### src/rtl/load_store_unit_if.sv
// rtl/load_store_unit_if.sv - core request/response and memory-side signals of the load/store unit
interface load_store_unit_if #(
  parameter int W = 32,
  parameter int N = 5
);
  logic         req_valid;
  logic         req_ready;
  logic         req_write;
  logic [1:0]   req_size;
  logic         req_unsigned;
  logic [N+1:0] req_addr;
  logic [W-1:0] req_wdata;
  logic         resp_valid;
  logic         resp_err;
  logic [W-1:0] resp_rdata;
  logic [N-1:0] address;
  logic         MemRead;
  logic         MemWrite;
  logic [W-1:0] write_data;
  logic [W-1:0] read_data;

  modport slave (
    input  req_valid, req_write, req_size, req_unsigned, req_addr, req_wdata, read_data,
    output req_ready, resp_valid, resp_err, resp_rdata, address, MemRead, MemWrite, write_data
  );

  modport master (
    output req_valid, req_write, req_size, req_unsigned, req_addr, req_wdata, read_data,
    input  req_ready, resp_valid, resp_err, resp_rdata, address, MemRead, MemWrite, write_data
  );
endinterface

### src/rtl/load_store_unit.sv
// rtl/load_store_unit.sv - single-outstanding load/store unit with byte/half read-modify-write
module load_store_unit #(
  parameter int W = 32,
  parameter int N = 5
) (
  input  logic              clk,
  input  logic              rst,
  load_store_unit_if.slave  bus
);
  typedef enum logic [2:0] {IDLE, RD, CAPT, WR, RESP} state_t;

  localparam logic [1:0] SZ_BYTE = 2'b00;
  localparam logic [1:0] SZ_HALF = 2'b01;
  localparam logic [1:0] SZ_WORD = 2'b10;

  state_t       state_q, state_d;
  logic         write_q, write_d;
  logic [1:0]   size_q, size_d;
  logic         uns_q, uns_d;
  logic [N+1:0] addr_q, addr_d;
  logic [W-1:0] wdata_q, wdata_d;
  logic [W-1:0] word_q, word_d;
  logic [W-1:0] rdata_q, rdata_d;
  logic         err_q, err_d;

  logic         bad_req;
  logic [W-1:0] merged;
  logic [W-1:0] shifted;
  logic [W-1:0] extracted;

  assign bad_req = (bus.req_size == 2'b11)
                || (bus.req_size == SZ_HALF && bus.req_addr[0])
                || (bus.req_size == SZ_WORD && bus.req_addr[1:0] != 2'b00);

  // Store word: the captured memory word with only the addressed lane(s) replaced.
  always_comb begin
    merged = word_q;
    case (size_q)
      SZ_BYTE: merged[{addr_q[1:0], 3'b000} +: 8]  = wdata_q[7:0];
      SZ_HALF: merged[{addr_q[1], 4'b0000} +: 16]  = wdata_q[15:0];
      default: merged = wdata_q;
    endcase
  end

  always_comb begin
    shifted = bus.read_data >> {addr_q[1:0], 3'b000};
    case (size_q)
      SZ_BYTE: extracted = uns_q ? {{(W-8){1'b0}}, shifted[7:0]}
                                 : {{(W-8){shifted[7]}}, shifted[7:0]};
      SZ_HALF: extracted = uns_q ? {{(W-16){1'b0}}, shifted[15:0]}
                                 : {{(W-16){shifted[15]}}, shifted[15:0]};
      default: extracted = bus.read_data;
    endcase
  end

  always_comb begin
    state_d = state_q;
    write_d = write_q;
    size_d  = size_q;
    uns_d   = uns_q;
    addr_d  = addr_q;
    wdata_d = wdata_q;
    word_d  = word_q;
    rdata_d = rdata_q;
    err_d   = err_q;
    case (state_q)
      IDLE: begin
        if (bus.req_valid) begin
          write_d = bus.req_write;
          size_d  = bus.req_size;
          uns_d   = bus.req_unsigned;
          addr_d  = bus.req_addr;
          wdata_d = bus.req_wdata;
          if (bad_req) begin
            err_d   = 1'b1;
            rdata_d = '0;
            state_d = RESP;
          end else if (bus.req_write && bus.req_size == SZ_WORD) begin
            state_d = WR;
          end else begin
            state_d = RD;
          end
        end
      end
      RD: state_d = CAPT;
      CAPT: begin
        // Loads finish here; sub-word stores keep the word for the merge in WR.
        word_d = bus.read_data;
        if (write_q) begin
          state_d = WR;
        end else begin
          rdata_d = extracted;
          err_d   = 1'b0;
          state_d = RESP;
        end
      end
      WR: begin
        rdata_d = '0;
        err_d   = 1'b0;
        state_d = RESP;
      end
      RESP: state_d = IDLE;
      default: state_d = IDLE;
    endcase
  end

  always_ff @(posedge clk or posedge rst) begin
    if (rst) begin
      state_q <= IDLE;
      write_q <= 1'b0;
      size_q  <= 2'b00;
      uns_q   <= 1'b0;
      addr_q  <= '0;
      wdata_q <= '0;
      word_q  <= '0;
      rdata_q <= '0;
      err_q   <= 1'b0;
    end else begin
      state_q <= state_d;
      write_q <= write_d;
      size_q  <= size_d;
      uns_q   <= uns_d;
      addr_q  <= addr_d;
      wdata_q <= wdata_d;
      word_q  <= word_d;
      rdata_q <= rdata_d;
      err_q   <= err_d;
    end
  end

  assign bus.req_ready  = (state_q == IDLE);
  assign bus.resp_valid = (state_q == RESP);
  assign bus.resp_err   = err_q;
  assign bus.resp_rdata = rdata_q;
  assign bus.address    = addr_q[N+1:2];
  assign bus.MemRead    = (state_q == RD);
  assign bus.MemWrite   = (state_q == WR);
  assign bus.write_data = (state_q == WR) ? merged : '0;
endmodule

### src/flat_wrapper.sv
// flat-port wrapper written by rule: the top's interface ports become plain ports
module load_store_unit_flat 
#(
  parameter int W = 32,
  parameter int N = 5
)
  (clk, rst, bus_req_valid, bus_req_write, bus_req_size, bus_req_unsigned, bus_req_addr, bus_req_wdata, bus_read_data, bus_req_ready, bus_resp_valid, bus_resp_err, bus_resp_rdata, bus_address, bus_MemRead, bus_MemWrite, bus_write_data);
  load_store_unit_if #(.W(W), .N(N)) bus_i ();
  input  logic clk;
  input  logic rst;
  input wire logic [$bits(bus_i.req_valid)-1:0] bus_req_valid;
  input wire logic [$bits(bus_i.req_write)-1:0] bus_req_write;
  input wire logic [$bits(bus_i.req_size)-1:0] bus_req_size;
  input wire logic [$bits(bus_i.req_unsigned)-1:0] bus_req_unsigned;
  input wire logic [$bits(bus_i.req_addr)-1:0] bus_req_addr;
  input wire logic [$bits(bus_i.req_wdata)-1:0] bus_req_wdata;
  input wire logic [$bits(bus_i.read_data)-1:0] bus_read_data;
  output wire logic [$bits(bus_i.req_ready)-1:0] bus_req_ready;
  output wire logic [$bits(bus_i.resp_valid)-1:0] bus_resp_valid;
  output wire logic [$bits(bus_i.resp_err)-1:0] bus_resp_err;
  output wire logic [$bits(bus_i.resp_rdata)-1:0] bus_resp_rdata;
  output wire logic [$bits(bus_i.address)-1:0] bus_address;
  output wire logic [$bits(bus_i.MemRead)-1:0] bus_MemRead;
  output wire logic [$bits(bus_i.MemWrite)-1:0] bus_MemWrite;
  output wire logic [$bits(bus_i.write_data)-1:0] bus_write_data;
  assign bus_i.req_valid = bus_req_valid;
  assign bus_i.req_write = bus_req_write;
  assign bus_i.req_size = bus_req_size;
  assign bus_i.req_unsigned = bus_req_unsigned;
  assign bus_i.req_addr = bus_req_addr;
  assign bus_i.req_wdata = bus_req_wdata;
  assign bus_i.read_data = bus_read_data;
  assign bus_req_ready = bus_i.req_ready;
  assign bus_resp_valid = bus_i.resp_valid;
  assign bus_resp_err = bus_i.resp_err;
  assign bus_resp_rdata = bus_i.resp_rdata;
  assign bus_address = bus_i.address;
  assign bus_MemRead = bus_i.MemRead;
  assign bus_MemWrite = bus_i.MemWrite;
  assign bus_write_data = bus_i.write_data;
  load_store_unit #(.W(W), .N(N)) u_core (.clk(clk), .rst(rst), .bus(bus_i));
endmodule
### config.mk
export PLATFORM = ihp-sg13g2
export DESIGN_NAME = load_store_unit_flat
export DESIGN_NICKNAME = d
export VERILOG_FILES = /design/src/rtl/load_store_unit_if.sv /design/src/rtl/load_store_unit.sv /design/src/flat_wrapper.sv
export SDC_FILE = /design/constraint.sdc
export NUM_CORES = 1
export LEC_CHECK = 0
export ABC_AREA = 0
export ABC_CLOCK_PERIOD_IN_PS = 3500
export BUFFER_PORTS_ARGS = -buffer_cell sg13g2_buf_4
export CORE_MARGIN = 25
export CORE_UTILIZATION = 35
export DETAILED_ROUTE_END_ITERATION = 8
export PLACE_DENSITY = 0.55
export SETUP_SLACK_MARGIN = 0.3
export SYNTH_ARGS = -nofsm -noshare
export SYNTH_HDL_FRONTEND = slang
export SYNTH_SLANG_ARGS = --single-unit
### constraint.sdc
create_clock -name clk -period 3.5 [get_ports clk]
set_clock_uncertainty 0.15 [all_clocks]
set_input_delay 0.7 -clock clk [delete_from_list [all_inputs] [get_ports clk]]
set_output_delay 0.7 -clock clk [all_outputs]
set_load 0.03 [all_outputs]
# --- Word-level counts from Yosys, hierarchy flattened ---
# Index checks and enable logic that the tools add are counted.
word_totals:
  ff_bits: 111
  input_bits: 78
  output_inout_bits: 74
  word_cells: 58
classes:
  add_sub_neg: 2
  eq_ne: 11
  n_shift: 5
  mux: 20
  n_reduce_logical: 11
op_table:
  columns: ["operator", "count"]
  rows:
  - ["two-way mux 32 bit", 6]
  - ["case mux 32 bit (2 select lines)", 2]
  - ["case mux 32 bit (3 select lines)", 1]
  - ["bitwise mux 32 bit", 2]
  - ["variable shift 16 x 7 -> 32 bit, first input constant", 1]
  - ["variable shift 8 x 7 -> 32 bit, first input constant", 1]
  - ["variable part select 16 x 7 -> 32 bit", 1]
  - ["variable part select 8 x 7 -> 32 bit", 1]
  - ["right shift 32 x 5 -> 16 bit", 1]
  - ["negator 5 -> 7 bit", 2]
  - ["case mux 3 bit (4 select lines)", 1]
  - ["two-way mux 3 bit", 3]
  - ["equality test 3 x 2 -> 1 bit, second input constant", 2]
  - ["equality test 2 x 1 -> 1 bit, second input constant", 2]
  - ["equality test 2 bit, second input constant", 2]
  - ["inequality test 2 bit, second input constant", 2]
  - ["AND reduction 4 bit", 1]
  - ["equality test 3 x 1 -> 1 bit, second input constant", 1]
  - ["equality test 3 bit, second input constant", 1]
  - ["logical AND 1 bit", 3]
  - ["zero test 3 bit", 1]
  - ["two-way mux 1 bit", 3]
  - ["case mux 1 bit (3 select lines)", 1]
  - ["nonzero test 3 bit", 1]
  - ["other kinds (6)", 7]

# --- Logic depth before layout (Yosys ltp) ---
# Gate-level depths: netlist (run 1).
depth:
  depth_word: 7
  mapped_depth: 8
  ltp_nobuf: 5

# --- Worst setup path after synthesis (run 1) ---
# OpenSTA, ideal clock, no wires.
synth_path:
  path_kind: "reg-to-output"
  startpoint: "reg u_core.addr_q[1]"
  endpoint: "out bus_write_data[29]"
  t_arrival_ns: 1.136
  path_slack_ns: 1.514
  stages_incl_launch_ff: 8
  path_buffers: 3
  path_cell_list: "dfrbpq_1 -> buf_8 -> buf_2 -> buf_4 -> nand3_1 -> o21ai_1 -> a22oi_1 -> a221oi_1"
synth_via:
  elab_chain_cells: 5
synth_lines:
  columns: ["item", "line_no", "rtl"]
  rows:
  - ["start, declared", "load_store_unit.sv:20", "logic [N+1:0] addr_q, addr_d;"]
  - ["start signal, assigned", "load_store_unit.sv:123", "addr_q <= addr_d;"]
  - ["negator 5 -> 7 bit (on tied branches)", "load_store_unit.sv:40, load_store_unit.sv:39", null]
  - ["variable part select 16 x 7 -> 32 bit (tied with other cells)", "load_store_unit.sv:40", "SZ_HALF: merged[{addr_q[1], 4'b0000} +: 16] = wdata_q[15:0];"]
  - ["bitwise mux 32 bit (on tied branches)", "load_store_unit.sv:40, load_store_unit.sv:39", null]
  - ["case mux 32 bit (2 select lines) (*)", "load_store_unit.sv:38", "case (size_q)"]
  - ["two-way mux 32 bit (*)", "load_store_unit.sv:138", "assign bus.write_data = (state_q == WR) ? merged : '0;"]
  - ["end, declared", "flat_wrapper.sv:25", "output wire logic [$bits(bus_i.write_data)-1:0] bus_write_data;"]
# Every way passes the cells marked *; elsewhere a longest branch is shown, timed or not.

# --- Final worst setup path (run 1) ---
layout_path:
  startpoint: "reg u_core.state_q[1]"
  endpoint: "out bus_write_data[16]"
layout_via:
  elab_chain_cells: 2
layout_lines:
  columns: ["item", "line_no", "rtl"]
  rows:
  - ["start, declared", "load_store_unit.sv:16", "state_t state_q, state_d;"]
  - ["start signal, assigned", "load_store_unit.sv:119", "state_q <= state_d;"]
  - ["equality test 3 x 2 -> 1 bit", "load_store_unit.sv:138", null]
  - ["two-way mux 32 bit", "load_store_unit.sv:138", null]
# Every way passes these cells.

==> metrics.md, run 1 <==
| Metric | Value |
|---|---|
| Post-CTS setup buffers | 0 |
| Grt Metal2 use | 18.06% |
| Post-synthesis compound-gate area fraction | 13.32% |
| Status | finished, violations left |
| CP startpoint kind | flip-flop |
| Clock slew at reported path FFs | 0.03 ns |
| Worst-path maximum fanout | 8 |
| Sequential fraction of the synthesis area | 49.57% |
| Post-cts sizing count | 0 |
| Die width | 227.1 um |
| Reg-to-Reg Start | u_core.state_q[0] |
| Post-Syn Nets | 700 |
| Clk root buf | buf_8 |
| Clk buf depth | 2 |
| VDD IR max | 3811 uV |
| Post-DP HPWL | 24730 um |
| I/O pin total | 152 |
| Max-slew violations | 0 |
| Yosys Warn Count | 1 |
| H-tree Lvls | 4 |
| Largest net degree at the start of global routing | 17 |
| # rows | 46 |
| Top cells by count, synth | dfrbpq_1, mux2_1, nand3_1, nand2_1, a21oi_1 |
| Chip Height | 227.1 um |
| All-layer global routing usage | 7.668% |
| Leading area contributor after synthesis | dfrbpq_1 |
| Failing checks | fanout limit |
| CP Class | flip-flop to output pin |
| Synth Cell Area | 0.01097 sq mm |
| Total Wirelength | 29640 um |
| CORE AREA | 0.03063 sq mm |
| Antenna-violating nets left | 0 |
| Routed len/inst | 36.78 um |
| CTS tree | done |
| Reg2Reg Setup Slack | 1.64 ns |
| Layout Nets | 885 |
| Hold EP | u_core.bus.resp_err |
| Final setup fails | 0 |
| Reg2Reg Capture Point | u_core.wdata_q[21] |
| Via/cell ratio | 6.577 |
| GRT Metal4 Usage | 0.2641% |
| RSZ-0062 raised after global routing | false |
| Finished Core Util | 45.04% |
| Yosys reg bits | 111 |
| Hold Buf Count CTS | 0 |
| Via count | 5301 |
| Max Fclk | 401.8 MHz |
| Post-Synthesis Cells | 622 |
| Fin crit period | 2.489 ns |
| Iter 0 DRT Violations | 282 |
| Antenna diodes | 0 |
| Hold depth | 2 |
| Tapcells | 0 |
| Most numerous cell in the Yosys netlist | dfrbpq_1 |
| Primary FF master, synth | dfrbpq_1 |
| Largest family of logic cells by synthesized area | simple AND/OR/NAND/NOR gates |
| Initial antenna violation count | 0 |
| Syn_area_per_cell | 17.64 sq um |
| CTS Buf Count | 17 |
| RePlAce Congestion | 0.5565 |
| Max Cap Viol | 0 |
| First-pass GRT wire length | 42930 um |
| Multiplexer area fraction after synthesis | 12.92% |
| Final Non-Filler Cells | 806 |
| CP Data Arrival Time | 1.64 ns |
| Clock insertion delay at the later pin of the skew report | 0.30 ns |
| Leak | 1158 nW |
| Effective utilization at floorplan | 35.82% |
| Simple-Gate Fraction of Synth Area | 16.24% |
| DRC viols | 0 |
| Pwr/cell area | 441.7 mW/mm^2 |
| DIE AREA | 0.05155 sq mm |
| Max-fanout violation count | 1 |
| Hold_sp | u_core.bus.resp_err |
| Metal3 Resource Use GR | 12.89% |
| Ranking of synthesized cells by area | dfrbpq_1, mux2_1, nand3_1, a21oi_1, a22oi_1 |
| Gr busiest metal | Metal2 |
| Crit share post-route | 71.11% |
| Area growth syn-to-layout | 25.75% |
| Xor and xnor area share after synthesis | 0% |
| Worst Setup End Kind | output pin |
| WP data required | 2.65 ns |
| Synth top area share | 49.57% |
| Min-delay worst type | flip-flop to flip-flop |
| Hold_ws | 0.1498 ns |
| Pwr Total | 6.094 mW |
| Count of input and output buffers | 151 |
| Count of cell types in the netlist | 33 |
| Worst Tran Pin Value | 0.4217 ns |
| Vias in the first global route | 5541 |
| DR pass1 iterations | 4 |
| Clock Sinks | 111 |
| Share of cells above drive strength 1 | 21.84% |
| Dpl cells | 788 |
| Setup TNS | 0 ns |
| Relative slew slack | 83.18% |
| Total congestion overflow | 0 |
| Reg2reg path depth | 8 |
| Hold Vio Cnt, Final | 0 |
-- kinds of logic after synthesis --
group           after synthesis
simple gates                196
compound gates              141
flops                       111
buf+inv                      97
mux                          77
-- cell usage in the layout, fill, tap and decap left out, types with 31 or more instances in the layout --
master and count:
buf_1 75, buf_4 151, inv_1 36, nand3_1 70, dfrbpq_1 111, a22oi_1 39
nand2_1 57, mux2_1 76, a21oi_1 49, o21ai_1 31
-- layout make-up --
type | instances | area (sq um)
multi-input combinational | 414 | 4661
clock buffer | 17 | 749.3
clock inverter | 1 | 5.443
inverter | 36 | 197.8
sequential | 111 | 5438
timing repair buffer | 227 | 2745
fill | 1800 | 16830
-- power breakdown --
part           switching, mW  internal [mW]
sequential             0.322           2.56
combinational           1.17           1.00
clock                  0.353          0.686
-- worst max-delay path by stage --
stage                                 start            endpoint  cells after the start
final                     u_core.state_q[1]  bus_write_data[16]                      7
after global routing      u_core.state_q[1]  bus_write_data[16]                      7
after CTS                 u_core.state_q[1]  bus_write_data[16]                      7
after detailed placement  u_core.state_q[1]  bus_write_data[19]                      7
after global placement    u_core.state_q[1]  bus_write_data[20]                      7
after floorplan                         rst    u_core.addr_q[0]                      1
-- registers in the layout, summed over array words and instances, names as in the netlist --
signal / flops
u_core.bus.resp_err: 1
u_core.word_q: 32
u_core.state_q: 3
u_core.wdata_q: 32
u_core.uns_q: 1
u_core.size_q: 2
u_core.bus.resp_rdata: 32
u_core.write_q: 1
u_core.addr_q: 7
-- metrics by stage --
| stage | setup slack, ns | cell area [sq um] |
|---|---|---|
| after floorplan | 0.5369 | 10970 |
| after global placement | 1.392 | 13040 |
| after detailed placement | 1.351 | 13040 |
| after CTS | 1.011 | 13800 |
| after global routing | 0.8521 | 13800 |
| final | 1.011 | 13800 |
-- per-layer routing --
metal   routed length, um  vias to the layer above
Metal5                 24                        -
Metal3              13880                      145
Metal4                910                        4
Metal1                  -                     2664
Metal2              14820                     2488
-- worst max-delay path: stages, from the launching register on --
cell	delay, ns
dfrbpq_1	0.23
nor2b_1	0.15
nand2_1	0.21
buf_1	0.18
buf_1	0.15
buf_1	0.17
a21oi_1	0.10
buf_4	0.14
(Power assumes the default switching activity.)
==> inputs of run 2 (changes only) <==
--- a/config.mk
+++ b/config.mk
@@ -5,8 +5,8 @@
 export SDC_FILE = /design/constraint.sdc
 export NUM_CORES = 1
 export LEC_CHECK = 0
-export ABC_AREA = 0
-export ABC_CLOCK_PERIOD_IN_PS = 3500
+export ABC_AREA = 1
+export ABC_CLOCK_PERIOD_IN_PS = 2400
 export BUFFER_PORTS_ARGS = -buffer_cell sg13g2_buf_4
 export CORE_MARGIN = 25
 export CORE_UTILIZATION = 35
==> constraint.sdc (replaced) <==
create_clock -name clk -period 2.4 [get_ports clk]
set_clock_uncertainty 0.15 [all_clocks]
set_input_delay 0.48 -clock clk [delete_from_list [all_inputs] [get_ports clk]]
set_output_delay 0.48 -clock clk [all_outputs]
set_load 0.03 [all_outputs]
==> metrics.md, run 2 <==
| Metric | Value |
|---|---|
| Hold Vio Cnt, Final | 0 |
| Slowest CP cell | dfrbpq_1 |
| Critical-path cell list | inv_1, nor2_2, inv_2, buf_2, nor2_2, buf_8, a221oi_1, a21oi_1, buf_4 |
| Antenna diodes | 0 |
| # rows | 46 |
| I/O pin total | 152 |
| DR pass1 iterations | 5 |
| Clock slew at reported path FFs | 0.03 ns |
| DRC viols | 0 |
| Sequential fraction of the synthesis area | 50.47% |
| Worst path max stage delay | 0.22 ns |
| Post-Synthesis Cells | 680 |
| Worst Tran Pin Value | 0.3167 ns |
| Pwr/cell area | 621.9 mW/mm^2 |
| Largest net degree at the start of global routing | 17 |
| Worst Setup End Kind | output pin |
| DIE AREA | 0.05083 sq mm |
| Tapcells | 0 |
| Gate power share | 35.0% |
| Placed inst area | 0.01296 sq mm |
| Yosys reg bits | 111 |
| Effective utilization at floorplan | 35.47% |
| Vias in the first global route | 5690 |
| Worst-path maximum fanout | 8 |
| Routed len/inst | 33.54 um |
| Antenna-violating nets left | 0 |
| CTS Buf Count | 17 |
| Synth Cell Area | 0.01078 sq mm |
| Die width | 225.5 um |
| Layout Nets | 964 |
| Final setup fails | 0 |
| Relative slew slack | 87.37% |
| Hold depth | 2 |
| Synth top area share | 50.47% |
| Total congestion overflow | 0 |
| Area growth syn-to-layout | 28.37% |
| Yosys Warn Count | 1 |
| Sw frac | 31.55% |
| Max-fanout violation count | 1 |
| Fin crit period | 2.018 ns |
| Post-DP HPWL | 24950 um |
| VDD IR max | 10960 uV |
| Clock insertion delay at the later pin of the skew report | 0.30 ns |
| Min-delay worst type | flip-flop to flip-flop |
| Leak | 1127 nW |
| Failing checks | fanout limit |
| Via/cell ratio | 6.194 |
| Pwr Total | 8.603 mW |
| Cell Int Power | 5.887 mW |
| CP Data Arrival Time | 1.39 ns |
| CORE AREA | 0.03038 sq mm |
| Commonest non-fill, non-tap cell in the layout | nand2_1 |
| CP Class | flip-flop to output pin |
| Crit share post-route | 84.09% |
| WP data required | 1.77 ns |
| CTS tree | done |
| Via count | 5482 |
| Syn_area_per_cell | 15.85 sq um |
| Iter 0 DRT Violations | 305 |
| RePlAce Congestion | 0.5528 |
| Net switching power | 2.715 mW |
| Fillcell total | 1842 |
| Count of cell types in the netlist | 25 |
| Status | finished, violations left |
| Max-slew violations | 0 |
| Top cells by count, synth | nand2_1, dfrbpq_1, a21oi_1, o21ai_1, inv_1 |
| Post-Syn Nets | 758 |
| Clk network pwr share | 17.7% |
| Chip Height | 225.5 um |
| Leading area contributor after synthesis | dfrbpq_1 |
| Finished Core Util | 45.53% |
| Hold Buf Count CTS | 0 |
| Share of cells above drive strength 1 | 24.63% |
| Clk root buf | buf_8 |
| Commonest non-fill, non-tap cells in the layout | nand2_1, buf_4, dfrbpq_1, buf_1, a21oi_1 |
| All-layer global routing usage | 7.791% |
| Clock Sinks | 111 |
| Design area | 0.01383 sq mm |
| First-pass GRT wire length | 43700 um |
| Max Cap Viol | 0 |
| Flop pwr share | 47.3% |
| Reg2reg path depth | 12 |
| Max Fclk | 495.5 MHz |
| Setup TNS | 0 ns |
| H-tree Lvls | 4 |
| Most numerous cell in the Yosys netlist | nand2_1 |
| RSZ-0062 raised after global routing | false |
| Ranking of synthesized cells by area | dfrbpq_1, nand2_1, mux2_1, a21oi_1, o21ai_1 |
| Total Wirelength | 29680 um |
| Dpl cells | 861 |
| Final Non-Filler Cells | 885 |
| Primary FF master, synth | dfrbpq_1 |
| Critical path's most frequent cell | nor2_2 |
| Initial antenna violation count | 0 |
| Count of input and output buffers | 151 |
| Clk buf depth | 2 |
| CP startpoint kind | flip-flop |
[run 2: cell types whose count changed after synthesis, moves of 9 or more]
cell / change
a22oi_1: -10
and3_1: -11
buf_1: -9
inv_1: +9
mux2_1: -33
nand2_1: +117
nand2_2: +15
nand3_1: -32
nor2_1: +33
nor2b_1: -12
o21ai_1: +16
or2_1: -16
[run 2: stage by stage]
stage	hold WS [ns]	setup slack [ns]
6_report	0.1436	0.3817
2_1_floorplan	0.1306	0.5898
5_1_grt	0.1638	0.2886
3_3_place_gp	0.1382	0.6204
4_1_cts	0.1496	0.3019
3_5_place_dp	0.1388	0.5733
[run 2: repair_timing]
action / CTS / global route
setup endpoints to repair: 21 / 24
pin swaps: 3 / 3
resized for setup: 3 / 9
setup buffers: 3 / 3
[run 2: power groups by stage]
stage                     registers [mW]  clock network [mW]  logic (mW)
after floorplan                     4.03                   0        2.01
after global placement              4.08                   0        2.89
after detailed placement            4.08                   0        2.95
after CTS                           4.07                1.55        3.00
after global routing                4.14                1.61        3.32
final                               4.07                1.52        3.01
[run 2: per-layer routing]
metal	part of all wire (%)	wire, um	GRT usage [%]	vias to the layer above
Metal5	0	0	0	-
Metal4	2.3	682	0.1544	0
Metal3	45	13490	12.35	103
Metal2	52	15510	19.42	2602
Metal1	-	-	-	2777
[run 2: worst paths after layout]
check	startpoint	slack (ns)	endpoint
setup / recovery	u_core.size_q[0]	0.38	bus_write_data[30]
hold / removal	u_core.bus.resp_rdata[14]	0.14	u_core.bus.resp_rdata[14]
setup reg to reg	u_core.addr_q[1]	0.60	u_core.bus.resp_rdata[26]
hold reg to reg	u_core.bus.resp_rdata[14]	0.14	u_core.bus.resp_rdata[14]
max in group asynchronous	rst	1.21	u_core.word_q[18]
min in group asynchronous	rst	0.30	u_core.addr_q[3]
[run 2: layout make-up]
| cell class | instances | area [sq um] | area share (%) |
|---|---|---|---|
| repair buffers | 234 | 2854 | 20.63 |
| inverters | 48 | 283.0 | 2.046 |
| clock buffers | 17 | 749.3 | 5.417 |
| multi-input cells | 474 | 4498 | 32.52 |
| flip-flops and latches | 111 | 5443 | 39.35 |
| clock inverters | 1 | 5.443 | 0.03935 |
[run 2: logic make-up after synthesis]
kind of cell           count (synthesis)  share of synthesized area, %
AND/OR/NAND/NOR                      288                         21.35
AO/OA/AOI/OAI                        143                         13.01
flip-flops                           111                         50.47
buffers and inverters                 95                         7.931
multiplexers                          43                         7.241
[run 2: critical path, delay by kind of cell, from the launching register on]
family / cells / cell delay, ns
simple gates: 2 / 0.20
buf+inv: 5 / 0.50
compound gates: 2 / 0.18
flops: 1 / 0.22
==> inputs of run 3 (changes only) <==
--- a/config.mk
+++ b/config.mk
@@ -6,12 +6,12 @@
 export NUM_CORES = 1
 export LEC_CHECK = 0
 export ABC_AREA = 1
-export ABC_CLOCK_PERIOD_IN_PS = 2400
+export ABC_CLOCK_PERIOD_IN_PS = 1700
 export BUFFER_PORTS_ARGS = -buffer_cell sg13g2_buf_4
 export CORE_MARGIN = 25
 export CORE_UTILIZATION = 35
 export DETAILED_ROUTE_END_ITERATION = 8
-export PLACE_DENSITY = 0.55
+export PLACE_DENSITY = 0.57
 export SETUP_SLACK_MARGIN = 0.3
 export SYNTH_ARGS = -nofsm -noshare
 export SYNTH_HDL_FRONTEND = slang
==> constraint.sdc (replaced) <==
create_clock -name clk -period 1.7 [get_ports clk]
set_clock_uncertainty 0.15 [all_clocks]
set_input_delay 0.34 -clock clk [delete_from_list [all_inputs] [get_ports clk]]
set_output_delay 0.34 -clock clk [all_outputs]
set_load 0.03 [all_outputs]
==> metrics.md, run 3 (synthesis gave the netlist of run 2 again) <==
| Metric | Value |
|---|---|
| Status | finished, violations left |
| Failing checks | fanout limit, setup timing |
| Worst setup margin | -0.04378 ns |
| Post-DP HPWL | 24450 um |
| Hold EP | u_core.wdata_q[6] |
| Area growth syn-to-layout | 36.96% |
| Share of cells above drive strength 1 | 32.68% |
| Worst Setup End Kind | output pin |
| Relative slew slack | 90.20% |
| Reg2Reg Setup Slack | 0.26 ns |
| WL Metal4 | 1111 um |
| Clock insertion delay at the later pin of the skew report | 0.30 ns |
| CTS tree | done |
| Clock Sinks | 111 |
| Max-slew violations | 0 |
| Clock slew at reported path FFs | 0.03 ns |
| Reg2Reg Capture Point | u_core.bus.resp_rdata[22] |
| Fin crit period | 1.744 ns |
| All-layer global routing usage | 7.770% |
| DRC viols | 0 |
| I/O pin total | 152 |
| First-pass GRT wire length | 43490 um |
| Reg2reg path depth | 13 |
| Commonest non-fill, non-tap cells in the layout | nand2_1, buf_4, dfrbpq_1, buf_1, o21ai_1 |
| Count of input and output buffers | 151 |
| Min-delay worst type | primary input to flip-flop |
| Max Fclk | 573.5 MHz |
| Via count | 5536 |
| Hold Buf Count CTS | 0 |
| H-tree Lvls | 4 |
| Largest net degree at the start of global routing | 17 |
| Antenna-violating nets left | 0 |
| Hold_sp | bus_req_wdata[6] |
| RePlAce Congestion | 0.5541 |
| Die width | 225.5 um |
| Antenna diodes | 0 |
| Crit share post-route | 102.6% |
| Worst Tran Pin Value | 0.2457 ns |
| DR pass1 iterations | 4 |
| Slowest CP cell | dfrbpq_2 |
| Final setup fails | 9 |
| CP startpoint kind | flip-flop |
| Total Wirelength | 30150 um |
| Hold depth | 3 |
| Tapcells | 0 |
| Via/cell ratio | 6.031 |
| Placed inst area | 0.01312 sq mm |
| Hold Vio Cnt, Final | 0 |
| Critical-path cell list | inv_2, nor2_2, inv_2, nor2_2, buf_1, a221oi_1, a21oi_1, buf_4 |
| Vias in the first global route | 5765 |
| CP Class | flip-flop to output pin |
| Iter 0 DRT Violations | 383 |
| Pwr Total | 12.73 mW |
| Chip Height | 225.5 um |
| Design area | 0.01476 sq mm |
| Setup TNS | -0.1438 ns |
| RSZ-0062 raised after global routing | true |
| Pwr/cell area | 862.6 mW/mm^2 |
| Reg-to-Reg Start | u_core.addr_q[1] |
| Layout Nets | 997 |
| Clk root buf | buf_8 |
| Worst path max stage delay | 0.20 ns |
| Initial antenna violation count | 0 |
| Max Cap Viol | 0 |
| Max-fanout violation count | 1 |
| CORE AREA | 0.03038 sq mm |
| Worst-path maximum fanout | 8 |
| Clk buf depth | 2 |
| # rows | 46 |
| Total congestion overflow | 0 |
| Metal3 Wirelength | 13440 um |
| WP data required | 1.21 ns |
| Commonest non-fill, non-tap cell in the layout | nand2_1 |
| DRT Metal2 WL | 15600 um |
| Routed len/inst | 32.84 um |
| VDD IR max | 14680 uV |
| CTS Buf Count | 17 |
| Effective utilization at floorplan | 35.47% |
| Leak | 1094 nW |
| DIE AREA | 0.05083 sq mm |
| CP Data Arrival Time | 1.25 ns |
==> run 3: cell types whose count changed in the layout (fill, tap and decap cells not counted), sizes merged <==
cell / delta
buf: +33
==> run 3: area by class of cell <==
type                       count  area, sq um
inverter                      48        308.4
multi-input combinational    474         4650
fill                        1786        15620
clock buffer                  17        749.3
timing repair buffer         267         3594
clock inverter                 1        5.443
sequential                   111         5450
==> run 3: power by group <==
group,internal (mW),switching [mW]
registers,5.14,0.593
clock network,1.41,0.742
logic,2.19,2.66
==> run 3: worst max-delay path by stage <==
stage,to,slack (ns),from,cells after the start
after global routing,bus_write_data[25],-0.13,u_core.size_q[0],8
after CTS,bus_write_data[27],-0.06,u_core.size_q[0],7
after global placement,u_core.bus.resp_rdata[27],0.20,bus_req_addr[0],8
after floorplan,bus_write_data[11],0.24,u_core.state_q[0],6
final,bus_write_data[29],-0.04,u_core.size_q[0],8
after detailed placement,u_core.bus.resp_rdata[25],0.07,bus_read_data[23],11
==> run 3: metal layers <==
| layer | up-vias | track usage [%] | part of all wire (%) |
|---|---|---|---|
| Metal5 | - | 0 | 0 |
| Metal4 | 0 | 0.2402 | 3.7 |
| Metal3 | 157 | 12.41 | 45 |
| Metal2 | 2537 | 19.16 | 52 |
| Metal1 | 2842 | - | - |
==> run 3: metrics by stage <==
step	worst slack [ns]	hold slack [ns]	std cells	utilization, %
floorplan	0.2376	0.1306	680	-
global placement	0.1969	0.1401	869	43.16
detailed placement	0.07222	0.1382	870	43.18
CTS	-0.05834	0.04590	908	47.19
global route	-0.1260	0.04144	918	48.58
finish	-0.04378	0.06435	918	48.58
==> run 3: critical path: cells and delay by family, from the launching register on <==
family / cells / cell delay, ns
buf+inv: 4 / 0.34
simple gates: 2 / 0.25
compound gates: 2 / 0.17
flops: 1 / 0.20
==> run 3: timing repair <==
action | in CTS | in global routing
pin swaps | 15 | 25
endpoints found under the setup margin | 57 | 84
gates resized for setup | 64 | 60
setup buffers | 20 | 10
